## src/rtl/uart_tx_fifo_param.sv

```systemverilog
// Buffered RS-232 transmitter: FIFO, runtime data length, 1/2 stop bits, baud-tick timed.
// Optional parity generator and PARITY state are built when UART_TX_PARITY_EN is defined.
module uart_tx_fifo_param #(
  parameter int unsigned DATA_W     = 8,
  parameter int unsigned FIFO_DEPTH = 4,
  parameter int unsigned OVERSAMPLE = 16
) (
  input  logic                          Clk,
  input  logic                          Rst,
  input  logic                          TxEn,
  input  logic [DATA_W-1:0]             TxData,
  output logic                          TxReady,
  input  logic                          Tick,
  input  logic [3:0]                    NBits,
  input  logic                          StopBits,
  input  logic [1:0]                    ParityMode,
  output logic                          Tx,
  output logic                          TxBusy,
  output logic                          TxDone,
  output logic [$clog2(FIFO_DEPTH):0]   FifoCount
);

  localparam int unsigned PTR_W  = $clog2(FIFO_DEPTH);
  localparam int unsigned CNT_W  = PTR_W + 1;
  localparam int unsigned TICK_W = (OVERSAMPLE > 1) ? $clog2(OVERSAMPLE) : 1;
  localparam int unsigned BIT_W  = (DATA_W > 1) ? $clog2(DATA_W) : 1;

  localparam logic [2:0] S_IDLE   = 3'd0;
  localparam logic [2:0] S_START  = 3'd1;
  localparam logic [2:0] S_DATA   = 3'd2;
  localparam logic [2:0] S_STOP   = 3'd3;
`ifdef UART_TX_PARITY_EN
  localparam logic [2:0] S_PARITY = 3'd4;
`endif

  // Transmit FIFO
  logic [DATA_W-1:0] mem [FIFO_DEPTH];
  logic [PTR_W-1:0]  wr_ptr, rd_ptr;
  logic [CNT_W-1:0]  fifo_cnt, fifo_cnt_n;
  logic              fifo_full, push, pop, ready_q;
  logic [DATA_W-1:0] head;

  assign fifo_full  = (fifo_cnt == CNT_W'(FIFO_DEPTH));
  assign push       = TxEn & ~fifo_full;
  assign fifo_cnt_n = fifo_cnt + CNT_W'(push) - CNT_W'(pop);
  assign head       = mem[rd_ptr];

  always_ff @(posedge Clk) begin
    if (push) mem[wr_ptr] <= TxData;
  end

  always_ff @(posedge Clk) begin
    if (Rst) begin
      wr_ptr   <= '0;
      rd_ptr   <= '0;
      fifo_cnt <= '0;
      ready_q  <= 1'b1;
    end else begin
      if (push) wr_ptr <= wr_ptr + PTR_W'(1);
      if (pop)  rd_ptr <= rd_ptr + PTR_W'(1);
      fifo_cnt <= fifo_cnt_n;
      ready_q  <= (fifo_cnt_n != CNT_W'(FIFO_DEPTH));
    end
  end

  // Frame sequencer state
  logic [2:0]        state_q, state_n;
  logic [TICK_W-1:0] tick_q, tick_n;
  logic [BIT_W-1:0]  bit_q, bit_n, last_q, last_n, last_cfg;
  logic [DATA_W-1:0] shift_q, shift_n;
  logic              stop2_q, stop2_n;
  logic              tx_q, tx_n, busy_q, busy_n, done_q, done_n;
  logic              tick_end, load;
`ifdef UART_TX_PARITY_EN
  logic [1:0]        mode_q, mode_n;
  logic              par_q, par_n, par_on;
  assign par_on = (mode_q == 2'b01) || (mode_q == 2'b10);
`else
  logic              unused_parity_mode;
  assign unused_parity_mode = ^ParityMode;
`endif

  assign tick_end = Tick && (tick_q == TICK_W'(OVERSAMPLE - 1));

  // Out-of-range lengths fall back to the full data width
  always_comb begin
    if ((NBits == 4'd0) || (32'(NBits) > DATA_W)) last_cfg = BIT_W'(DATA_W - 1);
    else                                          last_cfg = BIT_W'(NBits - 4'd1);
  end

  always_comb begin
    state_n = state_q;
    tick_n  = tick_q;
    bit_n   = bit_q;
    last_n  = last_q;
    shift_n = shift_q;
    stop2_n = stop2_q;
    tx_n    = tx_q;
    busy_n  = busy_q;
    done_n  = 1'b0;
    load    = 1'b0;
    pop     = 1'b0;
`ifdef UART_TX_PARITY_EN
    mode_n  = mode_q;
    par_n   = par_q;
`endif

    if ((state_q != S_IDLE) && Tick) tick_n = tick_end ? '0 : tick_q + TICK_W'(1);

    case (state_q)
      S_IDLE: load = (fifo_cnt != '0);
      S_START: begin
        if (tick_end) begin
          state_n = S_DATA;
          bit_n   = '0;
          tx_n    = shift_q[0];
        end
      end
      S_DATA: begin
        if (tick_end) begin
`ifdef UART_TX_PARITY_EN
          par_n = par_q ^ shift_q[0];
`endif
          if (bit_q == last_q) begin
            bit_n = '0;
`ifdef UART_TX_PARITY_EN
            if (par_on) begin
              state_n = S_PARITY;
              tx_n    = (mode_q == 2'b01) ? ~par_n : par_n;
            end else
`endif
            begin
              state_n = S_STOP;
              tx_n    = 1'b1;
            end
          end else begin
            bit_n   = bit_q + BIT_W'(1);
            shift_n = shift_q >> 1;
            tx_n    = shift_n[0];
          end
        end
      end
`ifdef UART_TX_PARITY_EN
      S_PARITY: begin
        if (tick_end) begin
          state_n = S_STOP;
          bit_n   = '0;
          tx_n    = 1'b1;
        end
      end
`endif
      S_STOP: begin
        if (tick_end) begin
          if (stop2_q && (bit_q == '0)) begin
            bit_n = BIT_W'(1);
          end else begin
            done_n = 1'b1;
            if (fifo_cnt != '0) begin
              load = 1'b1;
            end else begin
              state_n = S_IDLE;
              tx_n    = 1'b1;
              busy_n  = 1'b0;
            end
          end
        end
      end
      default: begin
        state_n = S_IDLE;
        tx_n    = 1'b1;
        busy_n  = 1'b0;
      end
    endcase

    // Pop the next word and snapshot its frame configuration
    if (load) begin
      pop     = 1'b1;
      state_n = S_START;
      tick_n  = '0;
      bit_n   = '0;
      shift_n = head;
      last_n  = last_cfg;
      stop2_n = StopBits;
      tx_n    = 1'b0;
      busy_n  = 1'b1;
`ifdef UART_TX_PARITY_EN
      mode_n  = ParityMode;
      par_n   = 1'b0;
`endif
    end
  end

  always_ff @(posedge Clk) begin
    if (Rst) begin
      state_q <= S_IDLE;
      tick_q  <= '0;
      bit_q   <= '0;
      last_q  <= '0;
      shift_q <= '0;
      stop2_q <= 1'b0;
      tx_q    <= 1'b1;
      busy_q  <= 1'b0;
      done_q  <= 1'b0;
`ifdef UART_TX_PARITY_EN
      mode_q  <= 2'b00;
      par_q   <= 1'b0;
`endif
    end else begin
      state_q <= state_n;
      tick_q  <= tick_n;
      bit_q   <= bit_n;
      last_q  <= last_n;
      shift_q <= shift_n;
      stop2_q <= stop2_n;
      tx_q    <= tx_n;
      busy_q  <= busy_n;
      done_q  <= done_n;
`ifdef UART_TX_PARITY_EN
      mode_q  <= mode_n;
      par_q   <= par_n;
`endif
    end
  end

  assign Tx        = tx_q;
  assign TxBusy    = busy_q;
  assign TxDone    = done_q;
  assign TxReady   = ready_q;
  assign FifoCount = fifo_cnt;

endmodule
```

## config.mk

```make
export PLATFORM = asap7
export DESIGN_NAME = uart_tx_fifo_param
export DESIGN_NICKNAME = d
export VERILOG_FILES = /design/src/rtl/uart_tx_fifo_param.sv
export SDC_FILE = /design/constraint.sdc
export NUM_CORES = 1
export LEC_CHECK = 0
export BUFFER_PORTS_ARGS = -buffer_cell BUFx2_ASAP7_75t_R
export CORE_UTILIZATION = 50
export CORNER = WC
export DETAILED_ROUTE_END_ITERATION = 16
export MAX_ROUTING_LAYER = M5
export PLACE_DENSITY = 0.7
export SYNTH_ARGS = -nofsm -noshare
export SYNTH_HDL_FRONTEND = slang
export SYNTH_SLANG_ARGS = --single-unit
```

## constraint.sdc

```tcl
# times in ps, capacitances in fF
create_clock -name Clk -period 950 [get_ports Clk]
set_input_delay 47.5 -clock Clk [delete_from_list [all_inputs] [get_ports Clk]]
set_output_delay 47.5 -clock Clk [all_outputs]
set_load 0.5 [all_outputs]
```

==> impl_metrics.env <==
export IMPL_status="finished, final reports clean"
export IMPL_num_rows=35
export IMPL_cap_viol_max_count=0
export IMPL_clock_latency_ps=98
export IMPL_nets=413
export IMPL_overflow=0
export IMPL_clk_pin_slew_worst_paths_ps=57
export IMPL_htreeDepth=3
export IMPL_clock_skew_ps=11.0
export IMPL_slew_violations=0
export IMPL_finalSetupTns_ps=0
export IMPL_period_share_pct=78.1
export IMPL_powerDensity_mw_per_mm2=5910
export IMPL_root_buffer="BUFx2"
export IMPL_gp_congestion=0.557
export IMPL_dieWidth_microns=11.7
export IMPL_cp_arrival_ps=816
export IMPL_p_sw_mw=0.0972
export IMPL_dr_first_iter_drc_count=71
export IMPL_wl_m4_microns=45
export IMPL_fill_cells=493
export IMPL_yosys_warnings=1
export IMPL_syn_cell_area_sq_um=47.3
export IMPL_io_buffers=23
export IMPL_synth_fp_nets=386
export IMPL_combPwrFrac_pct=40.1
export IMPL_ys_seq_area_share_pct=40.7
export IMPL_regArea_sq_um=19.2
export IMPL_internal_power_mw=0.209
export IMPL_antenna_cells=0
export IMPL_viasPerCell=6.44
export IMPL_grt_pass1_wl_mm=1.24
export IMPL_cp_required_ps=1024
export IMPL_netSwitchingFraction_pct=31.7
export IMPL_chipHeight_microns=11.7
export IMPL_async_flop_share_pct=0
export IMPL_wl_m3_microns=357
export IMPL_die_area_sq_um=137
export IMPL_synth_seq_cells=66
export IMPL_rsz0062_at_grt="no"
export IMPL_cts_buffers=9
export IMPL_dp_hpwl_microns=497
export IMPL_postSynthAreaPerCell_sq_um=0.129
export IMPL_routed_wirelength_microns=731
export IMPL_start_kind="flip-flop"
export IMPL_start_util_pct=51.8
export IMPL_netlist_top_cells_area="DFFHQNx1 (41%), AO21x1 (9.8%), NOR2x1 (8.1%)"
export IMPL_period_minus_slack_ps=742
export IMPL_grt_start_max_net_pins=23
export IMPL_multi_input_area_sq_um=24.5
export IMPL_ant_nets=0
export IMPL_tightest_slew_ps=237
export IMPL_worst_path_max_fanout=22
export IMPL_finalHoldViolCount=0
export IMPL_cts_resized=0
export IMPL_relSlewSlack_pct=26.0
export IMPL_area_growth_pct=9.92
export IMPL_pin_count=26
export IMPL_p_clk_share_pct=16.9
export IMPL_synth_ff_type="DFFHQNx1"
export IMPL_dpl_cell_area_sq_um=48.9
export IMPL_drive_gt1_share_pct=31.9
export IMPL_hold_class="in2reg"
export IMPL_p_seq_share_pct=43.1
export IMPL_grt_util_all_layers_pct=9.03
export IMPL_synthCells=366
export IMPL_clock_sinks=66
export IMPL_setup_viol=0
export IMPL_ir_worst_vdd_uv=2290
export IMPL_path_class="reg2reg"
export IMPL_routedWlPerCell_microns=1.56
export IMPL_synthTopCellsByCount="DFFHQNx1 (66), AO21x1 (53), NOR2x1 (44)"
export IMPL_drc=0
export IMPL_p_leak_nw=584
export IMPL_finalInstanceArea_sq_um=52.0
export IMPL_yosysMostFrequentCell="DFFHQNx1"
export IMPL_dr_pass1_iters=4
export IMPL_grt_pass1_vias=2955
export IMPL_core_area_sq_um=91.3
export IMPL_yosysTopAreaCell="DFFHQNx1"
export IMPL_dr_total_vias=3014
export IMPL_cts_tree="built"
export IMPL_end_kind="flip-flop"
export IMPL_cts_buffer_depth=2
export IMPL_ys_types=35
export IMPL_wirelength_m2_microns=306
export IMPL_max_freq_mhz=1350
export IMPL_netlist_area_leader_share_pct=40.7
-- layer usage --
metal	up-vias	share of wire, %	GRT usage, %
M5	0	2.9	2.34
M4	24	6.2	2.20
M2	1609	42	15.2
M1	1284	-	-
M7	-	0	-
M3	97	49	14.0
M6	0	0	-
-- worst paths after layout --
kind / start / to / slack [ps] / cells past startpoint
setup / recovery: tick_q[2]$_SDFFE_PP0P_ / TxReady$_SDFF_PP1_ / 208 / 13
hold / removal: NBits[0] / last_q[0]$_SDFFE_PP0P_ / 5 / 3
setup reg to reg: tick_q[2]$_SDFFE_PP0P_ / TxReady$_SDFF_PP1_ / 208 / 13
hold reg to reg: last_q[2]$_SDFFE_PP0P_ / last_q[2]$_SDFFE_PP0P_ / 89 / 1
-- sequential cells by signal, indices dropped and copies added, names as in the netlist, named ones only --
register and flops:
FifoCount 3, Tx 1, TxBusy 1, TxDone 1
TxReady 1, bit_q 3, last_q 3, mem 32
rd_ptr 2, shift_q 8, state_q 2, stop2_q 1
tick_q 4, wr_ptr 2
-- area by class of cell --
cell class | instances | share of cell area [%]
clock buffers | 13 | 3.28
clock inverters | 3 | 0.533
inverters | 29 | 2.44
multi-input cells | 247 | 47.2
flip-flops and latches | 66 | 37.0
well taps | 70 | 3.93
repair buffers | 40 | 5.61
-- timing repair --
item                      in CTS  in global routing
setup buffers                  0                  0
hold buffers                   9                  6
hold endpoints to repair      33                 17
-- critical path, stage by stage (launching register included) --
cell and delay [ps]:
DFFHQNx1 110, OR2x2 49, OR4x1 65, OR3x2 65, AO21x2 90, NAND2x1 44
AOI21x1 24, FAx1 41, XNOR2x2 65, XNOR2x2 39, AND2x2 37, AND4x1 31
OA21x2 38, NOR2x1 17
-- kinds of logic after synthesis --
logic type               count (synthesis)  synth area share [%]
AO/OA/AOI/OAI                          101                  22.3
XOR/XNOR                                10                  3.39
adder cells (fa/ha/maj)                  1                 0.432
buffers and inverters                   53                  7.43
flip-flops                              66                  40.7
AND/OR/NAND/NOR                        135                  25.8
-- power groups by stage --
stage / Combinational (mW) / Clock (mW) / Sequential [mW]
after CTS: 0.123 / 0.0524 / 0.133
after floorplan: 0.122 / 0 / 0.132
after global placement: 0.121 / 0 / 0.135
after global routing: 0.130 / 0.0545 / 0.134
final: 0.123 / 0.0518 / 0.132
after detailed placement: 0.122 / 0 / 0.136
-- per-stage QoR --
stage,setup slack [ps],power (mW),hold WS [ps],std cells,utilization [%]
2_1_floorplan,252,0.254,56.3,366,-
3_3_place_gp,232,0.256,90.3,437,53.6
3_5_place_dp,223,0.258,91.0,437,53.6
4_1_cts,210,0.308,0.836,462,56.4
5_1_grt,184,0.319,0.569,468,56.9
6_report,208,0.307,4.82,468,56.9
-- cell usage in the layout, fill, tap and decap left out, drive strengths merged, types with 6 or more instances in the layout --
cell,Yosys,layout
INV,29,32
OR2,11,11
XNOR2,6,6
AND3,16,16
NAND2,12,12
AND2,21,21
OR3,17,17
DFFHQN,66,66
OA21,11,11
BUF,24,53
AO21,54,54
OAI21,7,7
AND4,10,10
AOI21,10,10
OA211,8,8
NOR2,44,44
Note: power is estimated with default switching activity, not from simulation.
